The PDK used here is IHP SG13G2 with a modified .lib file: the timing, capacitance and power values were changed, while the .lef, .gds and wire RC files are unchanged. All results below are for the modified .lib, and differ from what the original PDK gives.

`src/rtl/arc4_pkg.sv`:
```
// Shared types and widths for the ARC4 decrypt sequencer and its S-memory port mux.
package arc4_pkg;

  localparam int unsigned S_AW  = 8;
  localparam int unsigned S_DW  = 8;
  localparam int unsigned KEY_W = 24;
  localparam int unsigned PH_W  = 2;

  typedef enum logic [3:0] {
    S_RST,
    IDLE,
    ST_INIT,
    WT_INIT,
    ST_KSA,
    WT_KSA,
    ST_PRGA,
    WT_PRGA,
    ERR
  } seq_state_t;

  localparam logic [PH_W-1:0] PH_NONE = 2'd0;
  localparam logic [PH_W-1:0] PH_INIT = 2'd1;
  localparam logic [PH_W-1:0] PH_KSA  = 2'd2;
  localparam logic [PH_W-1:0] PH_PRGA = 2'd3;

  // One S-memory access request from a sub-block.
  typedef struct packed {
    logic [S_AW-1:0] addr;
    logic [S_DW-1:0] wrdata;
    logic            wren;
  } s_req_t;

  // Phase owning the S port in a given sequencer state.
  function automatic logic [PH_W-1:0] phase_of(input seq_state_t st);
    logic [PH_W-1:0] ph;
    case (st)
      ST_INIT, WT_INIT: ph = PH_INIT;
      ST_KSA,  WT_KSA:  ph = PH_KSA;
      ST_PRGA, WT_PRGA: ph = PH_PRGA;
      default:          ph = PH_NONE;
    endcase
    return ph;
  endfunction

endpackage

```
`src/rtl/s_port_mux.sv`:
```
// Routes the active phase's S-memory request to the single memory port; idle phases are gated off.
module s_port_mux
  import arc4_pkg::*;
(
  input  logic [PH_W-1:0] i_phase,
  input  logic [S_AW-1:0] i_init_addr,
  input  logic [S_DW-1:0] i_init_wrdata,
  input  logic            i_init_wren,
  input  logic [S_AW-1:0] i_ksa_addr,
  input  logic [S_DW-1:0] i_ksa_wrdata,
  input  logic            i_ksa_wren,
  input  logic [S_AW-1:0] i_prga_addr,
  input  logic [S_DW-1:0] i_prga_wrdata,
  input  logic            i_prga_wren,
  output logic [S_AW-1:0] o_addr,
  output logic [S_DW-1:0] o_wrdata,
  output logic            o_wren
);

  s_req_t w_sel;

  always_comb begin
    w_sel = '0;
    case (i_phase)
      PH_INIT: w_sel = '{addr: i_init_addr, wrdata: i_init_wrdata, wren: i_init_wren};
      PH_KSA:  w_sel = '{addr: i_ksa_addr,  wrdata: i_ksa_wrdata,  wren: i_ksa_wren};
      PH_PRGA: w_sel = '{addr: i_prga_addr, wrdata: i_prga_wrdata, wren: i_prga_wren};
      default: w_sel = '0;
    endcase
  end

  assign o_addr   = w_sel.addr;
  assign o_wrdata = w_sel.wrdata;
  assign o_wren   = w_sel.wren;

endmodule

```
`src/rtl/arc4_seq.sv`:
```
// ARC4 decrypt-pass sequencer: key handshake, init->ksa->prga start/wait with a per-phase
// watchdog, and ownership of the shared S-memory write/address port.
module arc4_seq
  import arc4_pkg::*;
#(
  parameter int unsigned TIMEOUT = 200000
)
(
  input  logic             i_clk,
  input  logic             i_rst,
  input  logic             i_en,
  output logic             o_rdy,
  input  logic [KEY_W-1:0] i_key,
  output logic [KEY_W-1:0] o_key_out,
  output logic             o_err,
  output logic [PH_W-1:0]  o_phase,
  output logic             o_init_en,
  output logic             o_ksa_en,
  output logic             o_prga_en,
  input  logic             i_init_rdy,
  input  logic             i_ksa_rdy,
  input  logic             i_prga_rdy,
  input  logic [S_AW-1:0]  i_init_s_addr,
  input  logic [S_DW-1:0]  i_init_s_wrdata,
  input  logic             i_init_s_wren,
  input  logic [S_AW-1:0]  i_ksa_s_addr,
  input  logic [S_DW-1:0]  i_ksa_s_wrdata,
  input  logic             i_ksa_s_wren,
  input  logic [S_AW-1:0]  i_prga_s_addr,
  input  logic [S_DW-1:0]  i_prga_s_wrdata,
  input  logic             i_prga_s_wren,
  output logic [S_AW-1:0]  o_s_addr,
  output logic [S_DW-1:0]  o_s_wrdata,
  output logic             o_s_wren
);

  localparam int unsigned CNT_W = $clog2(TIMEOUT + 1);

  seq_state_t       r_state, w_state_nxt;
  logic [CNT_W-1:0] r_cnt, w_cnt_nxt, w_cnt_inc;
  logic             r_busy_seen, w_busy_nxt;
  logic [KEY_W-1:0] r_key_out, w_key_nxt;
  logic             r_err, w_err_nxt;
  logic             r_init_en, r_ksa_en, r_prga_en;
  logic             w_init_en_nxt, w_ksa_en_nxt, w_prga_en_nxt;
  logic             w_tmo;
  logic [PH_W-1:0]  w_phase;

  assign w_cnt_inc = r_cnt + CNT_W'(1);
  assign w_tmo     = (r_cnt == CNT_W'(TIMEOUT - 1));

  always_ff @(posedge i_clk) begin
    if (i_rst) begin
      r_state     <= S_RST;
      r_cnt       <= '0;
      r_busy_seen <= 1'b0;
      r_key_out   <= '0;
      r_err       <= 1'b0;
      r_init_en   <= 1'b0;
      r_ksa_en    <= 1'b0;
      r_prga_en   <= 1'b0;
    end else begin
      r_state     <= w_state_nxt;
      r_cnt       <= w_cnt_nxt;
      r_busy_seen <= w_busy_nxt;
      r_key_out   <= w_key_nxt;
      r_err       <= w_err_nxt;
      r_init_en   <= w_init_en_nxt;
      r_ksa_en    <= w_ksa_en_nxt;
      r_prga_en   <= w_prga_en_nxt;
    end
  end

  // A phase completes only after its sub-block has been seen busy, so a stale rdy=1 never counts.
  always_comb begin
    w_state_nxt   = r_state;
    w_cnt_nxt     = '0;
    w_busy_nxt    = 1'b0;
    w_key_nxt     = r_key_out;
    w_err_nxt     = r_err;
    w_init_en_nxt = 1'b0;
    w_ksa_en_nxt  = 1'b0;
    w_prga_en_nxt = 1'b0;
    case (r_state)
      S_RST: w_state_nxt = IDLE;
      IDLE: begin
        if (i_en) begin
          w_state_nxt = ST_INIT;
          w_key_nxt   = i_key;
        end
      end
      ST_INIT: begin
        w_cnt_nxt = w_cnt_inc;
        if (w_tmo) begin
          w_state_nxt = ERR;
        end else if (i_init_rdy) begin
          w_state_nxt   = WT_INIT;
          w_init_en_nxt = 1'b1;
        end
      end
      WT_INIT: begin
        w_cnt_nxt  = w_cnt_inc;
        w_busy_nxt = r_busy_seen | ~i_init_rdy;
        if (i_init_rdy && r_busy_seen) begin
          w_state_nxt = ST_KSA;
          w_cnt_nxt   = '0;
        end else if (w_tmo) begin
          w_state_nxt = ERR;
        end
      end
      ST_KSA: begin
        w_cnt_nxt = w_cnt_inc;
        if (w_tmo) begin
          w_state_nxt = ERR;
        end else if (i_ksa_rdy) begin
          w_state_nxt  = WT_KSA;
          w_ksa_en_nxt = 1'b1;
        end
      end
      WT_KSA: begin
        w_cnt_nxt  = w_cnt_inc;
        w_busy_nxt = r_busy_seen | ~i_ksa_rdy;
        if (i_ksa_rdy && r_busy_seen) begin
          w_state_nxt = ST_PRGA;
          w_cnt_nxt   = '0;
        end else if (w_tmo) begin
          w_state_nxt = ERR;
        end
      end
      ST_PRGA: begin
        w_cnt_nxt = w_cnt_inc;
        if (w_tmo) begin
          w_state_nxt = ERR;
        end else if (i_prga_rdy) begin
          w_state_nxt   = WT_PRGA;
          w_prga_en_nxt = 1'b1;
        end
      end
      WT_PRGA: begin
        w_cnt_nxt  = w_cnt_inc;
        w_busy_nxt = r_busy_seen | ~i_prga_rdy;
        if (i_prga_rdy && r_busy_seen) begin
          w_state_nxt = IDLE;
        end else if (w_tmo) begin
          w_state_nxt = ERR;
        end
      end
      ERR:     w_state_nxt = ERR;
      default: w_state_nxt = S_RST;
    endcase
    if (w_state_nxt == ERR) begin
      w_err_nxt = 1'b1;
    end
  end

  assign w_phase   = phase_of(r_state);
  assign o_phase   = w_phase;
  assign o_rdy     = (r_state == IDLE);
  assign o_key_out = r_key_out;
  assign o_err     = r_err;
  assign o_init_en = r_init_en;
  assign o_ksa_en  = r_ksa_en;
  assign o_prga_en = r_prga_en;

  s_port_mux u_s_port_mux (
    .i_phase       (w_phase),
    .i_init_addr   (i_init_s_addr),
    .i_init_wrdata (i_init_s_wrdata),
    .i_init_wren   (i_init_s_wren),
    .i_ksa_addr    (i_ksa_s_addr),
    .i_ksa_wrdata  (i_ksa_s_wrdata),
    .i_ksa_wren    (i_ksa_s_wren),
    .i_prga_addr   (i_prga_s_addr),
    .i_prga_wrdata (i_prga_s_wrdata),
    .i_prga_wren   (i_prga_s_wren),
    .o_addr        (o_s_addr),
    .o_wrdata      (o_s_wrdata),
    .o_wren        (o_s_wren)
  );

endmodule

```
`config.mk`:
```
export PLATFORM = ihp-sg13g2
export DESIGN_NAME = arc4_seq
export DESIGN_NICKNAME = d
export VERILOG_FILES = /design/src/rtl/arc4_pkg.sv /design/src/rtl/s_port_mux.sv /design/src/rtl/arc4_seq.sv
export SDC_FILE = /design/constraint.sdc
export NUM_CORES = 1
export LEC_CHECK = 0
export BUFFER_PORTS_ARGS = -buffer_cell sg13g2_buf_4
export CORE_ASPECT_RATIO = 0.7
export CORE_UTILIZATION = 50
export DETAILED_ROUTE_END_ITERATION = 8
export GPL_TIMING_DRIVEN = 0
export LIB_FILES = /design/modified/sg13g2_stdcell_typ_1p20V_25C.lib
export PLACE_DENSITY = 0.91
export REMOVE_ABC_BUFFERS = 1
export SETUP_SLACK_MARGIN = 0.3
export SLEW_MARGIN = 20
export SYNTH_ARGS = -nofsm -noshare
export SYNTH_HDL_FRONTEND = slang
export SYNTH_SLANG_ARGS = --single-unit
```
`constraint.sdc`:
```
create_clock -name i_clk -period 1.3 [get_ports i_clk]
set_input_delay 0.065 -clock i_clk [delete_from_list [all_inputs] [get_ports i_clk]]
set_output_delay 0.065 -clock i_clk [all_outputs]
set_load 0.05 [all_outputs]
```
`ihp-sg13g2_excerpts/config.mk`:
```
# Some lines of ihp-sg13g2/config.mk
# The design's config.mk overrides what is set with ?=.
export DONT_USE_CELLS += \
sg13g2_lgcp_1 \
sg13g2_sighold \
sg13g2_slgcp_1 \
sg13g2_dfrbp_2
export CORE_MARGIN ?= 17.5
export PLACE_DENSITY ?= 0.65
export MIN_ROUTING_LAYER    ?= Metal2
export MAX_ROUTING_LAYER    ?= Metal5
```
`ihp-sg13g2_excerpts/tech.lef`:
```
# Some lines of ihp-sg13g2/lef/sg13g2_tech.lef
LAYER Metal2
  TYPE ROUTING ;
  DIRECTION VERTICAL ;
  PITCH 0.48 ;
  WIDTH 0.20 ;
END Metal2
LAYER Metal3
  TYPE ROUTING ;
  DIRECTION HORIZONTAL ;
  PITCH 0.42 ;
  WIDTH 0.20 ;
END Metal3
LAYER Metal4
  TYPE ROUTING ;
  DIRECTION VERTICAL ;
  PITCH 0.48 ;
  WIDTH 0.20 ;
END Metal4
LAYER Metal5
  TYPE ROUTING ;
  DIRECTION HORIZONTAL ;
  PITCH 0.42 ;
  WIDTH 0.20 ;
END Metal5
# Some lines of ihp-sg13g2/lef/sg13g2_stdcell.lef
SITE CoreSite
  CLASS CORE ;
  SIZE 0.48 BY 3.78 ;
END CoreSite
```
`ihp-sg13g2_excerpts/setRC.tcl`:
```
# Some lines of ihp-sg13g2/setRC.tcl
# Resistance in kohm and capacitance in pF, per um of wire. Final timing uses extracted values instead.
set_layer_rc -layer Metal2 -resistance 2.53519E-03 -capacitance 1.69121E-04
set_layer_rc -layer Metal3 -resistance 1.54329E-03 -capacitance 1.82832E-04
set_layer_rc -layer Metal4 -resistance 6.31424E-04 -capacitance 1.66454E-04
set_layer_rc -layer Metal5 -resistance 6.84051E-04 -capacitance 8.57431E-05
set_wire_rc -signal -resistance 2.07259E-03 -capacitance 1.73072E-04
set_wire_rc -clock -resistance 2.48603E-03 -capacitance 1.44812E-04
```
`ihp-sg13g2_excerpts/modified/cells.lib`:
```
/* modified .lib (not the original values) */
/* An excerpt, not the whole library; the values are the modified ones that the flow read. Cells:
   for some kinds of gate, the type with the most total area after synthesis of run 1. Some cells of
   the worst setup path after synthesis of run 1 are included. Some of that path's arcs have their
   delay table, with only the index points near the path's slews and loads. The other tables are
   samples, cut to their first index points. Everything else is left out. */
/* /design/modified/sg13g2_stdcell_typ_1p20V_25C.lib (modified) */
library (sg13g2_stdcell_typ_1p20V_25C) {
  delay_model : table_lookup;
  capacitive_load_unit (1,pf);
  leakage_power_unit : "1pW";
  time_unit : "1ns";
  voltage_unit : "1V";
  nom_voltage : 1.2;
  power_lut_template (POWER_7x7ds1) {
    variable_1 : input_transition_time;
    variable_2 : total_output_net_capacitance;
  }
  lu_table_template (TIMING_DELAY_7x7ds1) {
    variable_1 : input_net_transition;
    variable_2 : total_output_net_capacitance;
  }
  power_lut_template (passive_POWER_7x1ds1) {
    variable_1 : input_transition_time;
  }
  cell (sg13g2_a21oi_1) {
    area : 9.072;
    cell_leakage_power : 56.0937;
    pin (Y) {
      direction : "output";
      function : "!((A1*A2)+B1)";
      timing () {
        related_pin : "A1";
        timing_sense : negative_unate;
        timing_type : combinational;
        cell_rise (TIMING_DELAY_7x7ds1) {
          index_1 ("0.0186, 0.0966");
          index_2 ("0.001, 0.0234, 0.039");
          values ( \
            "0.0304916, 0.116157, 0.174678", \
            "0.0472211, 0.137255, 0.196052" \
          );
        }
      }
    }
    pin (A1) {
      direction : "input";
      capacitance : 0.0037674;
    }
    pin (A2) {
      direction : "input";
      capacitance : 0.00381186;
    }
    pin (B1) {
      direction : "input";
      capacitance : 0.00359786;
    }
  }
  cell (sg13g2_and2_1) {
    area : 9.072;
    cell_leakage_power : 126.601;
    pin (X) {
      direction : "output";
      function : "(A*B)";
      timing () {
        related_pin : "B";
        timing_sense : positive_unate;
        timing_type : combinational;
        cell_fall (TIMING_DELAY_7x7ds1) {
          index_1 ("0.0186, 0.0966");
          index_2 ("0.001, 0.0234, 0.039");
          values ( \
            "0.0528425, 0.10145, 0.131595", \
            "0.0837347, 0.133315, 0.163584" \
          );
        }
      }
    }
    pin (A) {
      direction : "input";
      capacitance : 0.00358501;
    }
    pin (B) {
      direction : "input";
      capacitance : 0.00357593;
    }
  }
  cell (sg13g2_buf_1) {
    area : 7.2576;
    cell_leakage_power : 89.3568;
    pin (X) {
      direction : "output";
      function : "A";
      timing () {
        related_pin : "A";
        timing_sense : positive_unate;
        timing_type : combinational;
        cell_fall (TIMING_DELAY_7x7ds1) {
          index_1 ("0.0186, 0.0966");
          index_2 ("0.001, 0.0234, 0.039");
          values ( \
            "0.0389967, 0.0798393, 0.105653", \
            "0.0632562, 0.105181, 0.131043" \
          );
        }
      }
    }
    pin (A) {
      direction : "input";
      capacitance : 0.00230866;
    }
  }
  cell (sg13g2_dfrbpq_1) {
    area : 48.9888;
    cell_leakage_power : 234.837;
    pin (Q) {
      direction : "output";
      function : "IQ";
      timing () {
        related_pin : "CLK";
        timing_sense : non_unate;
        timing_type : rising_edge;
        cell_fall (TIMING_DELAY_7x7ds1) {
          index_1 ("0.0186, 0.0966, 0.174");
          index_2 ("0.001, 0.0234, 0.039");
          values ( \
            "0.151199, 0.204936, 0.238856", \
            "0.188056, 0.241916, 0.275971", \
            "0.212833, 0.266665, 0.300683" \
          );
        }
      }
    }
    pin (CLK) {
      direction : "input";
      capacitance : 0.00315744;
      internal_power () {
        rise_power (passive_POWER_7x1ds1) {
          index_1 ("0.0186, 0.0966, 0.174");
          values ( \
            "0.0106049, 0.0102341, 0.0102594" \
          );
        }
      }
    }
    pin (D) {
      direction : "input";
      capacitance : 0.00161837;
    }
    pin (RESET_B) {
      direction : "input";
      capacitance : 0.00579879;
    }
    ff (IQ,IQN) {
      clear : "RESET_B'";
      clocked_on : "CLK";
      next_state : "D";
    }
  }
  cell (sg13g2_inv_1) {
    area : 5.4432;
    cell_leakage_power : 59.853;
    pin (Y) {
      direction : "output";
      function : "!(A)";
      timing () {
        related_pin : "A";
        timing_sense : negative_unate;
        timing_type : combinational;
        cell_rise (TIMING_DELAY_7x7ds1) {
          index_1 ("0.0186, 0.0966");
          index_2 ("0.0648, 0.108, 0.18");
          values ( \
            "0.147641, 0.23599, 0.383448", \
            "0.180524, 0.268952, 0.417026" \
          );
        }
      }
    }
    pin (A) {
      direction : "input";
      capacitance : 0.00338359;
    }
  }
  cell (sg13g2_mux2_1) {
    area : 18.144;
    cell_leakage_power : 152.73;
    pin (X) {
      direction : "output";
      function : "(!S*A0)+(S*A1)";
      timing () {
        related_pin : "A0";
        timing_sense : positive_unate;
        timing_type : combinational;
        cell_rise (TIMING_DELAY_7x7ds1) {
          index_1 ("0.0186, 0.0966, 0.174");
          index_2 ("0.001, 0.0234, 0.039");
          values ( \
            "0.0583219, 0.110455, 0.143224", \
            "0.0845385, 0.136917, 0.169757", \
            "0.102379, 0.155416, 0.188362" \
          );
        }
      }
      internal_power () {
        related_pin : "S";
        rise_power (POWER_7x7ds1) {
          index_1 ("0.0186, 0.0966, 0.174");
          index_2 ("0.001, 0.0234");
          values ( \
            "0.00753372, 0.00784962", \
            "0.00745791, 0.00775779", \
            "0.00743201, 0.00767313" \
          );
        }
      }
    }
    pin (A0) {
      direction : "input";
      capacitance : 0.00258591;
    }
    pin (A1) {
      direction : "input";
      capacitance : 0.00268269;
    }
    pin (S) {
      direction : "input";
      capacitance : 0.00469679;
    }
  }
  cell (sg13g2_nand2_1) {
    area : 7.2576;
    cell_leakage_power : 56.0595;
    pin (Y) {
      direction : "output";
      function : "!(A*B)";
      internal_power () {
        related_pin : "B";
        rise_power (POWER_7x7ds1) {
          index_1 ("0.0186, 0.0966");
          index_2 ("0.001, 0.0234");
          values ( \
            "0.00209078, 0.00224892", \
            "0.00192727, 0.00210301" \
          );
        }
      }
    }
    pin (A) {
      direction : "input";
      capacitance : 0.00398258;
    }
    pin (B) {
      direction : "input";
      capacitance : 0.00410981;
    }
  }
  cell (sg13g2_nand2b_1) {
    area : 9.072;
    pin (Y) {
      direction : "output";
      function : "!(!A_N*B)";
      timing () {
        related_pin : "A_N";
        timing_sense : positive_unate;
        timing_type : combinational;
        cell_fall (TIMING_DELAY_7x7ds1) {
          index_1 ("0.0186, 0.0966");
          index_2 ("0.001, 0.0234");
          values ( \
            "0.0626503, 0.158686", \
            "0.0948581, 0.191487" \
          );
        }
      }
    }
    pin (A_N) {
      direction : "input";
      capacitance : 0.00309421;
    }
    pin (B) {
      direction : "input";
      capacitance : 0.00417501;
    }
  }
  cell (sg13g2_nor2_1) {
    area : 7.2576;
    cell_leakage_power : 82.9235;
    pin (Y) {
      direction : "output";
      function : "!(A+B)";
      timing () {
        related_pin : "A";
        timing_sense : negative_unate;
        timing_type : combinational;
        cell_rise (TIMING_DELAY_7x7ds1) {
          index_1 ("0.0186, 0.0966, 0.174");
          index_2 ("0.001, 0.0234");
          values ( \
            "0.0293635, 0.121042", \
            "0.0459274, 0.142828", \
            "0.0549276, 0.161837" \
          );
        }
      }
    }
    pin (A) {
      direction : "input";
      capacitance : 0.00297987;
    }
    pin (B) {
      direction : "input";
      capacitance : 0.00286068;
    }
  }
  cell (sg13g2_o21ai_1) {
    area : 9.072;
    cell_leakage_power : 105.111;
    pin (Y) {
      direction : "output";
      function : "!((A1+A2)*B1)";
      timing () {
        related_pin : "A1";
        timing_sense : negative_unate;
        timing_type : combinational;
        cell_rise (TIMING_DELAY_7x7ds1) {
          index_1 ("0.0186, 0.0966, 0.174");
          index_2 ("0.001, 0.0234");
          values ( \
            "0.0441154, 0.147594", \
            "0.0629299, 0.168981", \
            "0.0751634, 0.187285" \
          );
        }
      }
    }
    pin (A1) {
      direction : "input";
      capacitance : 0.00377614;
    }
    pin (A2) {
      direction : "input";
      capacitance : 0.00374147;
    }
    pin (B1) {
      direction : "input";
      capacitance : 0.00359479;
    }
  }
  cell (sg13g2_or4_1) {
    area : 14.5152;
    cell_leakage_power : 117.904;
    pin (X) {
      direction : "output";
      function : "(A+B+C+D)";
      timing () {
        related_pin : "D";
        timing_sense : positive_unate;
        timing_type : combinational;
        cell_fall (TIMING_DELAY_7x7ds1) {
          index_1 ("0.0186, 0.0966, 0.174");
          index_2 ("0.001, 0.0234");
          values ( \
            "0.161825, 0.261555", \
            "0.191562, 0.2917", \
            "0.21913, 0.319726" \
          );
        }
      }
    }
    pin (A) {
      direction : "input";
      capacitance : 0.00238082;
    }
    pin (B) {
      direction : "input";
      capacitance : 0.00229738;
    }
    pin (C) {
      direction : "input";
      capacitance : 0.00226724;
    }
    pin (D) {
      direction : "input";
      capacitance : 0.00219171;
    }
  }
  cell (sg13g2_tiehi) {
    area : 7.2576;
    cell_leakage_power : 36.001;
    pin (L_HI) {
      direction : "output";
      function : "1";
    }
  }
  cell (sg13g2_xor2_1) {
    area : 14.5152;
    cell_leakage_power : 173.728;
    pin (X) {
      direction : "output";
      function : "(A^B)";
      timing () {
        related_pin : "A";
        timing_sense : non_unate;
        timing_type : combinational;
        cell_rise (TIMING_DELAY_7x7ds1) {
          index_1 ("0.0186, 0.0966, 0.174");
          index_2 ("0.001, 0.0234, 0.039");
          values ( \
            "0.0599007, 0.19448, 0.286654", \
            "0.0890864, 0.228242, 0.320716", \
            "0.106947, 0.256663, 0.34991" \
          );
        }
      }
    }
    pin (A) {
      direction : "input";
      capacitance : 0.00683687;
    }
    pin (B) {
      direction : "input";
      capacitance : 0.00611138;
    }
  }
}
```
Results with the modified .lib:
; The excerpt's cells in the synthesized netlist of run 1
[synth_cells_by_type]
columns = cell, n, total_area_um2
row1 = dfrbpq_1, 51, 2498.4
row2 = nand2_1, 66, 479.0
row3 = mux2_1, 18, 326.6
row4 = nor2_1, 43, 312.1
row5 = a21oi_1, 29, 263.1
row6 = buf_1, 21, 152.4
row7 = xor2_1, 9, 130.6
row8 = and2_1, 8, 72.6
row9 = inv_1, 8, 43.5
row10 = nand2b_1, 4, 36.3
row11 = o21ai_1, 4, 36.3
row12 = or4_1, 2, 29.0
row13 = tiehi, 1, 7.3
row14 = other types (16), 81, 877.5
row15 = total, 345, 5264.7

; Worst setup path after synthesis of run 1, arc by arc
; Ideal clock, no wire load.
[synth_launch]
kind = register -> register
launch_clock_arrival_ns = 0.0000
[synth_path_arcs]
columns = cell, pins, edge_in_out, input_transition_ns, fanout, load_pF, arc_delay_ns, t_out_ns
row1 = dfrbpq_1, CLK -> Q, rise -> fall, 0.0000, 1, 0.0026, 0.1463, 0.1463
row2 = buf_2, A -> X, fall -> fall, 0.0188, 10, 0.0285, 0.0726, 0.2189
row3 = nand2b_1, A_N -> Y, fall -> fall, 0.0411, 4, 0.0115, 0.1170, 0.3359
row4 = inv_1, A -> Y, fall -> rise, 0.0820, 5, 0.0661, 0.1771, 0.5130
row5 = nand2_1, A -> Y, rise -> fall, 0.2023, 1, 0.0035, 0.0849, 0.5979
row6 = and2_1, B -> X, fall -> fall, 0.0636, 1, 0.0021, 0.0731, 0.6709
row7 = or4_1, D -> X, fall -> fall, 0.0170, 1, 0.0023, 0.1669, 0.8378
row8 = buf_1, A -> X, fall -> fall, 0.0458, 9, 0.0267, 0.0941, 0.9319
row9 = buf_2, A -> X, fall -> fall, 0.0664, 10, 0.0299, 0.0907, 1.0226
row10 = nor2_1, A -> Y, fall -> rise, 0.0432, 1, 0.0016, 0.0371, 1.0598
[synth_path_end]
arrival_time_ns = 1.0598
required_time_ns = 1.1841
setup_slack_ns = 0.1244

Results with the modified .lib:
==> results_dict.tcl, run 1 <==
set metrics [dict create \
    avgSynthCellArea_um2 15.26 \
    clk_latency_ns 0.19 \
    leakage_nw 127.6 \
    skew_ns 0.01406 \
    dieArea_um2 19050 \
    end_kind "register" \
    slew_violations 0 \
    wl_per_cell_um 42.58 \
    worstPathMaxFanout 3 \
    drv_fanout 0 \
    antenna_found_initial 0 \
    layout_setup_ws_ns -0.1325 \
    place_hpwl_um 11560 \
    r2r_setup_slack_ns -0.13 \
    synth_area_leader_cell "dfrbpq_1" \
    num_io_pins 129 \
    grt_pass1_wl_um 28390 \
    htreeDepth 3 \
    violations "negative setup slack" \
    place_inst 533 \
    synth.ff_latch_count 51 \
    final_cells 617 \
    wirelength_um 26270 \
    power_frac_seq 0.546 \
    syn_inst 345 \
    cp.arrival_ns 1.49 \
    stdcell_area_um2 9598 \
    hold_path.class "in -> reg" \
    vias 4365 \
    pwr-share-comb 0.258 \
    slew_headroom 0.8956 \
    clock-sinks 51 \
    p_clk_frac 0.196 \
    reg2reg_from "r_state[3]$_SDFF_PP0_" \
    grt-ovfl-total 0 \
    drv_cap 0 \
    switchingPower_mw 1.039 \
    synthToLayoutAreaGrowth_pct 82.29 \
    fin_crit_ns 1.433 \
    synth_seq_area_share 0.4746 \
    drc 0 \
    routabilityCongestion 0.4355 \
    synth_area_um2 5265 \
    taps 0 \
    hold_violations 0 \
    drtIter0Drc 498 \
    switching_share 0.2662 \
    power.internal_mw 2.863 \
    nets 695 \
    cts_tree "built" \
    diodes 0 \
    max_freq_mhz 698.1 \
    p_per_area_nw_per_um2 406.5 \
    rsz0062_at_grt "true" \
    final_cell_mix "123 x buf_4, 51 x tiehi, 50 x buf_1" \
    slowest_delay_ns 0.18 \
    start_util 0.5193 \
    crit_top_cell "buf_2" \
    layout_commonest_cell "buf_4" \
    drive_gt1_frac 0.5008 \
    fin_tns_setup_ns -0.1554 \
    clockRootBuffer "buf_4" \
    crit_slowest_cell "dfrbpq_1" \
    placementRows 22 \
    hold_path_depth 3 \
    cts.path.max_buffers 2 \
    numCtsBuffers 9 \
    yosysWarnings 1 \
    dpl-instance-area_um2 7553 \
    dr.pass1.iters 5 \
    core_um2 10140 \
    track_usage 0.1355 \
    startpoint_type "register" \
    status "finished, violations left" \
    fin_crit_sh 1.102 \
    die_x_um 157.7 \
    viasPerCell 7.075 \
    grt_max_degree 9 \
    setup_viol 2 \
    netlist.area_leader.share 0.4746 \
    path_cells "buf_2 > buf_8 > nand2b_2 > buf_2 > buf_1 > buf_1 > buf_1 > buf_2 > buf_2 > buf_1 > buf_2 > buf_1 > buf_2 > or2_1 > nand3_1 > a22oi_1 > o21ai_1" \
    hold_slack_ns 0.01374 \
    critical_path_class "reg -> reg" \
    worstHoldStart "i_key[2]" \
    clk_pin_slew_ns 0.06 \
    synth.area.top_cells "dfrbpq_1 47%, nand2_1 9.1%, mux2_1 6.2%, nor2_1 5.9%, a21oi_1 5.0%" \
    grt_pass1_vias 3622 \
    ant_nets 0 \
    reg2reg_to "r_state[0]$_SDFF_PP0_" \
    die_y_um 120.9 \
    ys_types 29 \
    r2r_cells 17 \
    final_core_util 0.9467 \
    max-vdd-ir-drop_v 0.01412 \
    hold_end "o_key_out[2]$_SDFFE_PP0P_" \
    port_buffers 128 \
    worstPathRequired_ns 1.36 \
    worst_pin_slew_ns 0.2618 \
]
## cell usage after synthesis
library cell,instances
a21o_1,2
a21oi_1,29
a221oi_1,1
a22oi_1,19
and2_1,8
and3_1,1
buf_1,21
buf_2,3
dfrbpq_1,51
inv_1,8
mux2_1,18
nand2_1,66
nand2b_1,4
nand3_1,15
nand3b_1,2
nand4_1,6
nor2_1,43
nor2_2,1
nor2b_1,5
nor3_1,6
nor4_1,7
nor4_2,1
o21ai_1,4
or2_1,3
or3_1,1
or4_1,2
tiehi,1
xnor2_1,8
xor2_1,9
## worst max-delay path: cells and delay by family, from the launching register on
family                 cells  cell delay [ns]
AO/OA/AOI/OAI              2             0.16
buffers and inverters     12             0.66
flip-flops                 1             0.18
AND/OR/NAND/NOR            3             0.33
## how the worst max path moves through the flow
stage / to / start / cells past startpoint
after detailed placement: o_key_out[23]$_SDFFE_PP0P_ / r_state[2]$_SDFF_PP0_ / 10
after global placement: r_state[1]$_SDFF_PP0_ / r_state[2]$_SDFF_PP0_ / 5
after global routing: r_state[0]$_SDFF_PP0_ / r_state[3]$_SDFF_PP0_ / 17
after CTS: r_state[0]$_SDFF_PP0_ / r_state[3]$_SDFF_PP0_ / 17
final: r_state[0]$_SDFF_PP0_ / r_state[3]$_SDFF_PP0_ / 17
after floorplan: r_state[1]$_SDFF_PP0_ / r_state[2]$_SDFF_PP0_ / 5
## cell families (layout without fill, tap and decap cells)
family | Yosys count | count (layout) | share of synthesized area
AO/OA/AOI/OAI | 55 | 55 | 0.1036
other | 1 | 51 | 0.001379
XOR/XNOR | 17 | 17 | 0.04687
multiplexers | 18 | 18 | 0.06203
flip-flops | 51 | 51 | 0.4746
AND/OR/NAND/NOR | 171 | 171 | 0.2692
buffers and inverters | 32 | 254 | 0.04239
## layer usage
layer   routed length, µm  part of all wire  global-route usage
Metal3              10650              0.41              0.1726
Metal5                224            0.0085           0.0007574
Metal2              11470              0.44              0.3718
Metal4               3923              0.15             0.02383
## sequential cells by signal, summed over array words and instances (netlist names)
name,count
o_key_out,24
r_cnt,18
r_state,4
o_err,1
o_init_en,1
o_ksa_en,1
o_prga_en,1
r_busy_seen,1
## power by group through the flow
stage | combinational, mW | sequential (mW) | clock, mW
finish | 1.01 | 2.13 | 0.764
floorplan | 0.200 | 2.23 | 0
global route | 1.03 | 2.13 | 0.802
CTS | 0.715 | 2.12 | 0.669
detailed placement | 0.606 | 2.14 | 0
global placement | 0.541 | 2.17 | 0
## cell type report
cell class | instances | area [µm²]
Timing Repair Buffer | 232 | 3527
Multi-Input combinational cell | 261 | 2990
Sequential cell | 51 | 2508
Fill cell | 135 | 540.7
Tie cell | 51 | 370.1
Clock buffer | 9 | 130.6
Inverter | 8 | 45.36
Clock inverter | 5 | 27.22
## per-stage QoR
step | power, mW | worst slack, ns
2_1_floorplan | 2.426 | -0.3352
3_3_place_gp | 2.706 | -0.5393
3_5_place_dp | 2.750 | -0.1565
4_1_cts | 3.505 | 0.1452
5_1_grt | 3.964 | -0.1807
6_report | 3.902 | -0.1325
## repair_timing
action	CTS	global route
hold buffers	0	0
resized for setup	100	134
endpoints found under the hold margin	0	0
setup buffers	39	31
setup endpoints to repair	69	69
pin swaps	39	51
Power figures use the tool's default switching activity.
==> run 2: changes to the inputs <==
--- a/config.mk
+++ b/config.mk
@@ -11,7 +11,7 @@
 export DETAILED_ROUTE_END_ITERATION = 8
 export GPL_TIMING_DRIVEN = 0
 export LIB_FILES = /design/modified/sg13g2_stdcell_typ_1p20V_25C.lib
-export PLACE_DENSITY = 0.91
+export PLACE_DENSITY = 0.87
 export REMOVE_ABC_BUFFERS = 1
 export SETUP_SLACK_MARGIN = 0.3
 export SLEW_MARGIN = 20
Results with the modified .lib:
==> run 2 against run 1 <==
Against the previous run: the run now ends clean; cell area is 12% lower; utilization is 11 points lower; global-route usage shrank 3.7 points; non-clock buffer count down 34; via count decreased by 20%; maximum frequency rose by 17%; largest power group unchanged; highest routed layer unchanged.
==> results_dict.tcl, run 2 (same netlist as run 1, synthesis figures left out) <==
set metrics [dict create \
    status "finished clean" \
    setup_viol 0 \
    max-vdd-ir-drop_v 0.007509 \
    placementRows 22 \
    layout_commonest_cell "buf_4" \
    path_cells "buf_8 > buf_16 > nand2b_2 > buf_1 > buf_1 > buf_1 > buf_1 > buf_1 > buf_1 > buf_1 > buf_2 > buf_2 > nor4_2 > buf_1 > and2_1" \
    clockRootBuffer "buf_4" \
    drc 0 \
    antenna_found_initial 0 \
    start_util 0.5193 \
    reg2reg_from "r_state[3]$_SDFF_PP0_" \
    cp-startpoint "r_state[3]$_SDFF_PP0_" \
    cp-endpoint "o_init_en$_SDFF_PP0_" \
    hold_violations 0 \
    layout_setup_ws_ns 0.07833 \
    critPathTopFamily "buffers and inverters" \
    drtIter0Drc 280 \
    slew_violations 0 \
    diodes 0 \
    dieArea_um2 19050 \
    cts.path.max_buffers 2 \
    reg2reg_to "o_init_en$_SDFF_PP0_" \
    p_per_area_nw_per_um2 412.8 \
    end_kind "register" \
    numCtsBuffers 9 \
    grt_busiest_layer "Metal2" \
    viasPerCell 5.976 \
    routabilityCongestion 0.4355 \
    clock-sinks 51 \
    num_io_pins 129 \
    port_buffers 128 \
    worst_pin_slew_ns 0.1904 \
    grt_max_degree 9 \
    hold_path.class "in -> reg" \
    grt_pass1_wl_um 21190 \
    wl_per_cell_um 28.26 \
    leakage_nw 131.9 \
    wirelength_um 16480 \
    place_hpwl_um 10770 \
    htreeDepth 3 \
    grt_util_metal3 0.1280 \
    synthToLayoutAreaGrowth_pct 60.79 \
    worstPathMaxFanout 4 \
    critical_path_class "reg -> reg" \
    track_usage 0.09880 \
    rsz0062_at_grt "true" \
    fin_tns_setup_ns 0 \
    die_x_um 157.7 \
    nets 661 \
    fin_crit_ns 1.222 \
    grtUsagemetal4 0.001946 \
    die_y_um 120.9 \
    skew_ns 0.005927 \
    r2r_cells 15 \
    dp_slack_ns -0.1931 \
    holdBufCountCts 0 \
    grt_pass1_vias 3063 \
    crit_cells 15 \
    crit_top_cell "buf_1" \
    core_um2 10140 \
    slew_headroom 0.9241 \
    clk_pin_slew_ns 0.04 \
    final_cell_mix "138 x buf_4, 64 x nand2_1, 51 x tiehi" \
    startpoint_type "register" \
    drv_cap 0 \
    slowest_delay_ns 0.19 \
    clk_latency_ns 0.17 \
    drv_fanout 0 \
    stdcell_area_um2 8466 \
    grt-ovfl-total 0 \
    use_metal2 0.2845 \
    vias 3484 \
    fin_crit_sh 0.9397 \
    drive_gt1_frac 0.3413 \
    taps 0 \
    crit_slowest_cell "dfrbpq_2" \
    worstPathRequired_ns 1.36 \
    r2r_setup_slack_ns 0.08 \
    max_freq_mhz 818.6 \
    dr.pass1.iters 5 \
    ant_nets 0 \
    cp.arrival_ns 1.28 \
    largest_register_ffs 24 \
    cts_tree "built" \
    crit_buf_inv 12 \
    total_power_mw 3.495 \
    dpl-instance-area_um2 7546 \
]
## run 2: repair_timing
action,4_1_cts,5_1_grt
pin swaps,14,10
setup buffers,25,12
gates resized for setup,51,41
endpoints found under the setup margin,68,67
gates cloned,0,0
## run 2: worst min-delay path, delay by kind of cell
family,cells,cell delay [ns]
buffers and inverters,1,0.04
and+or+nand+nor,1,0.03
AOI/OAI and AO/OA,1,0.03
## run 2: power breakdown
group          internal [mW]  switching, mW  total (mW)
registers               2.10         0.0203        2.12
clock network          0.284          0.382       0.666
logic                  0.323          0.384       0.707
total                   2.71          0.787        3.49
## run 2: area by class of cell
type	count	area, µm²
clock inverters	5	27.22
repair buffers	198	2751
inverters	8	45.36
multi-input cells	261	2636
clock buffers	9	130.6
tie cells	51	370.1
flip-flops and latches	51	2506
fillers	344	1673
## run 2: worst min-delay path by stage
stage,slack (ns),from,end,depth (start not counted)
after CTS,0.02,i_key[7],o_key_out[7]$_SDFFE_PP0P_,3
after global placement,0.20,i_key[10],o_key_out[10]$_SDFFE_PP0P_,3
final,0.03,i_key[7],o_key_out[7]$_SDFFE_PP0P_,3
after detailed placement,0.21,i_key[7],o_key_out[7]$_SDFFE_PP0P_,3
after global routing,0.02,i_key[7],o_key_out[7]$_SDFFE_PP0P_,3
after floorplan,0.11,i_rst,o_key_out[0]$_SDFFE_PP0P_,1
## run 2: metal layers
layer,wire length [µm],vias to the layer above
Metal4,1469,6
Metal3,5723,217
Metal2,9257,1621
Metal5,26,-
Metal1,-,1640
## run 2: stage by stage
step | hold WS [ns] | utilization | cells
floorplan | 0.1103 | - | 371
global placement | 0.2041 | 0.7207 | 499
detailed placement | 0.2062 | 0.7443 | 532
CTS | 0.02440 | 0.8017 | 571
global route | 0.01958 | 0.8350 | 583
finish | 0.03398 | 0.8350 | 583
==> run 3: changes to the inputs <==
--- a/config.mk
+++ b/config.mk
@@ -5,13 +5,13 @@
 export SDC_FILE = /design/constraint.sdc
 export NUM_CORES = 1
 export LEC_CHECK = 0
-export BUFFER_PORTS_ARGS = -buffer_cell sg13g2_buf_4
 export CORE_ASPECT_RATIO = 0.7
-export CORE_UTILIZATION = 50
+export CORE_UTILIZATION = 55
 export DETAILED_ROUTE_END_ITERATION = 8
+export DONT_BUFFER_PORTS = 1
 export GPL_TIMING_DRIVEN = 0
 export LIB_FILES = /design/modified/sg13g2_stdcell_typ_1p20V_25C.lib
-export PLACE_DENSITY = 0.87
+export PLACE_DENSITY = 0.78
 export REMOVE_ABC_BUFFERS = 1
 export SETUP_SLACK_MARGIN = 0.3
 export SLEW_MARGIN = 20
Results with the modified .lib:
==> run 3 against run 2 <==
Against the previous run: utilization fell by 0.45 points; critical path depth fell by 3; global-route usage rose by 0.56 points; first-iteration DRC count rose by 5.4%; maximum frequency rose by 7.2%; die area fell by 6.8%; power fell by 1.1%; clock skew barely moved; cell area fell by 9.2%; hold slack got worse by 0.026 ns; register-to-register slack improved by 0.08 ns; worst setup slack improved by 0.082 ns; critical path type unchanged; critical endpoint is now o_err$_SDFFE_PP0P_; largest power group unchanged; highest routed layer unchanged.
==> results_dict.tcl, run 3 (same netlist as run 1, synthesis figures left out) <==
set metrics [dict create \
    drive_gt1_frac 0.3140 \
    pwr-share-comb 0.162 \
    hold_slack_ns 0.007845 \
    dieArea_um2 17760 \
    worst_pin_slew_ns 0.2804 \
    die_x_um 151.9 \
    drc 0 \
    vias 3196 \
    worstHoldStart "i_rst" \
    fin_crit_ns 1.140 \
    wl_per_cell_um 33.05 \
    track_usage 0.1044 \
    reg2reg_to "o_err$_SDFFE_PP0P_" \
    hold_end "o_init_en$_SDFF_PP0_" \
    leakage_nw 118.2 \
    crit_slowest_cell "or4_1" \
    cts_tree "built" \
    nets 562 \
    taps 0 \
    antenna_found_initial 0 \
    path_cells "buf_2 > buf_8 > buf_8 > buf_16 > buf_2 > buf_16 > buf_8 > inv_2 > or4_1 > nand3_1 > a21oi_2 > a221oi_1" \
    r2r_setup_slack_ns 0.16 \
    dp_slack_ns -0.2439 \
    htreeDepth 3 \
    dr.pass1.iters 4 \
    switching_share 0.2396 \
    end_kind "register" \
    core_um2 9259 \
    port_buffers 0 \
    slowest_delay_ns 0.23 \
    clockRootBuffer "buf_4" \
    slew_violations 0 \
    synthToLayoutAreaGrowth_pct 46.04 \
    setup_viol 0 \
    reg2reg_from "r_state[3]$_SDFF_PP0_" \
    skew_ns 0.005443 \
    place_hpwl_um 8934 \
    worstPathMaxFanout 3 \
    p_clk_frac 0.202 \
    clk_latency_ns 0.18 \
    hold_path_depth 2 \
    hold_path.class "in -> reg" \
    grt-ovfl-total 0 \
    num_io_pins 129 \
    cp.arrival_ns 1.19 \
    startpoint_type "register" \
    fill_cells 301 \
    max_freq_mhz 877.4 \
    grt_pass1_wl_um 21120 \
    wirelength_um 16000 \
    layout_commonest_cell "tiehi" \
    rsz0062_at_grt "true" \
    clk_pin_slew_ns 0.04 \
    ant_nets 0 \
    clock-sinks 51 \
    placementRows 21 \
    grt_pass1_vias 2952 \
    drtIter0Drc 295 \
    hold_violations 0 \
    drv_cap 0 \
    p_per_area_nw_per_um2 449.4 \
    viasPerCell 6.603 \
    numCtsBuffers 9 \
    die_y_um 116.9 \
    r2r_cells 12 \
    layout_setup_ws_ns 0.1603 \
    drv_fanout 0 \
    fin_crit_sh 0.8767 \
    power_frac_seq 0.636 \
    cts.path.max_buffers 2 \
    switchingPower_mw 0.8281 \
    routabilityCongestion 0.6128 \
    critical_path_class "reg -> reg" \
    fin_tns_setup_ns 0 \
    worstPathRequired_ns 1.35 \
    start_util 0.5687 \
    crit_top_cell "buf_8" \
    grt_max_degree 30 \
    max-vdd-ir-drop_v 0.007277 \
    largest_register_ffs 24 \
    power.internal_mw 2.628 \
    slew_headroom 0.8882 \
    final_cell_mix "51 x tiehi, 45 x dfrbpq_1, 40 x nand2_1" \
    status "finished clean" \
    diodes 0 \
]
[run 3: timing repair]
item | in CTS | in global routing
setup buffers | 20 | 19
gates cloned | 0 | 0
endpoints found under the hold margin | 29 | 0
resized for setup | 122 | 64
endpoints found under the setup margin | 70 | 68
pin swaps | 26 | 36
hold buffers | 25 | 0
[run 3: stage by stage]
| stage | power [mW] | cells | instance area (µm²) | utilization |
|---|---|---|---|---|
| finish | 3.456 | 484 | 7689 | 0.8305 |
| global route | 3.546 | 484 | 7689 | 0.8305 |
| CTS | 3.342 | 460 | 7078 | 0.7645 |
| detailed placement | 2.495 | 401 | 5666 | 0.6120 |
| global placement | 2.466 | 371 | 5449 | 0.5885 |
| floorplan | 2.426 | 371 | 5449 | - |
[run 3: power by group through the flow]
stage          Clock (mW)  Combinational [mW]  Sequential [mW]
2_1_floorplan           0               0.200             2.23
3_3_place_gp            0               0.225             2.24
3_5_place_dp            0               0.276             2.22
4_1_cts             0.678               0.469             2.20
5_1_grt             0.760               0.586             2.20
6_report            0.698               0.559             2.20
[run 3: worst max-delay path by stage]
stage,end,slack (ns),depth (start not counted),start
3_3_place_gp,r_state[1]$_SDFF_PP0_,-0.70,5,r_state[2]$_SDFF_PP0_
5_1_grt,r_cnt[0]$_SDFF_PP0_,0.11,11,r_state[1]$_SDFF_PP0_
4_1_cts,r_cnt[1]$_SDFF_PP0_,0.18,11,r_state[3]$_SDFF_PP0_
3_5_place_dp,r_cnt[1]$_SDFF_PP0_,-0.24,10,r_state[3]$_SDFF_PP0_
2_1_floorplan,r_state[1]$_SDFF_PP0_,-0.34,5,r_state[2]$_SDFF_PP0_
6_report,o_err$_SDFFE_PP0P_,0.16,12,r_state[3]$_SDFF_PP0_
[run 3: worst max-delay path: cells and delay by family, from the launching register on]
family          cells  cell delay [ns]
compound gates      2             0.14
simple gates        2             0.30
buf+inv             8             0.39
flops               1             0.18
[run 3: cell type report]
type	instances	area (µm²)	area share
Inverter	8	58.06	0.007551
Clock inverter	5	27.22	0.003539
Tie cell	51	370.1	0.04814
Timing Repair Buffer	99	1698	0.2209
Sequential cell	51	2509	0.3263
Multi-Input combinational cell	261	2896	0.3766
Clock buffer	9	130.6	0.01699
[run 3: layer usage]
| layer | GRT usage | up-vias | wire length [µm] |
|---|---|---|---|
| Metal5 | 0 | - | 5 |
| Metal2 | 0.2806 | 1504 | 8344 |
| Metal4 | 0.01739 | 4 | 1647 |
| Metal1 | - | 1441 | - |
| Metal3 | 0.1407 | 247 | 6000 |
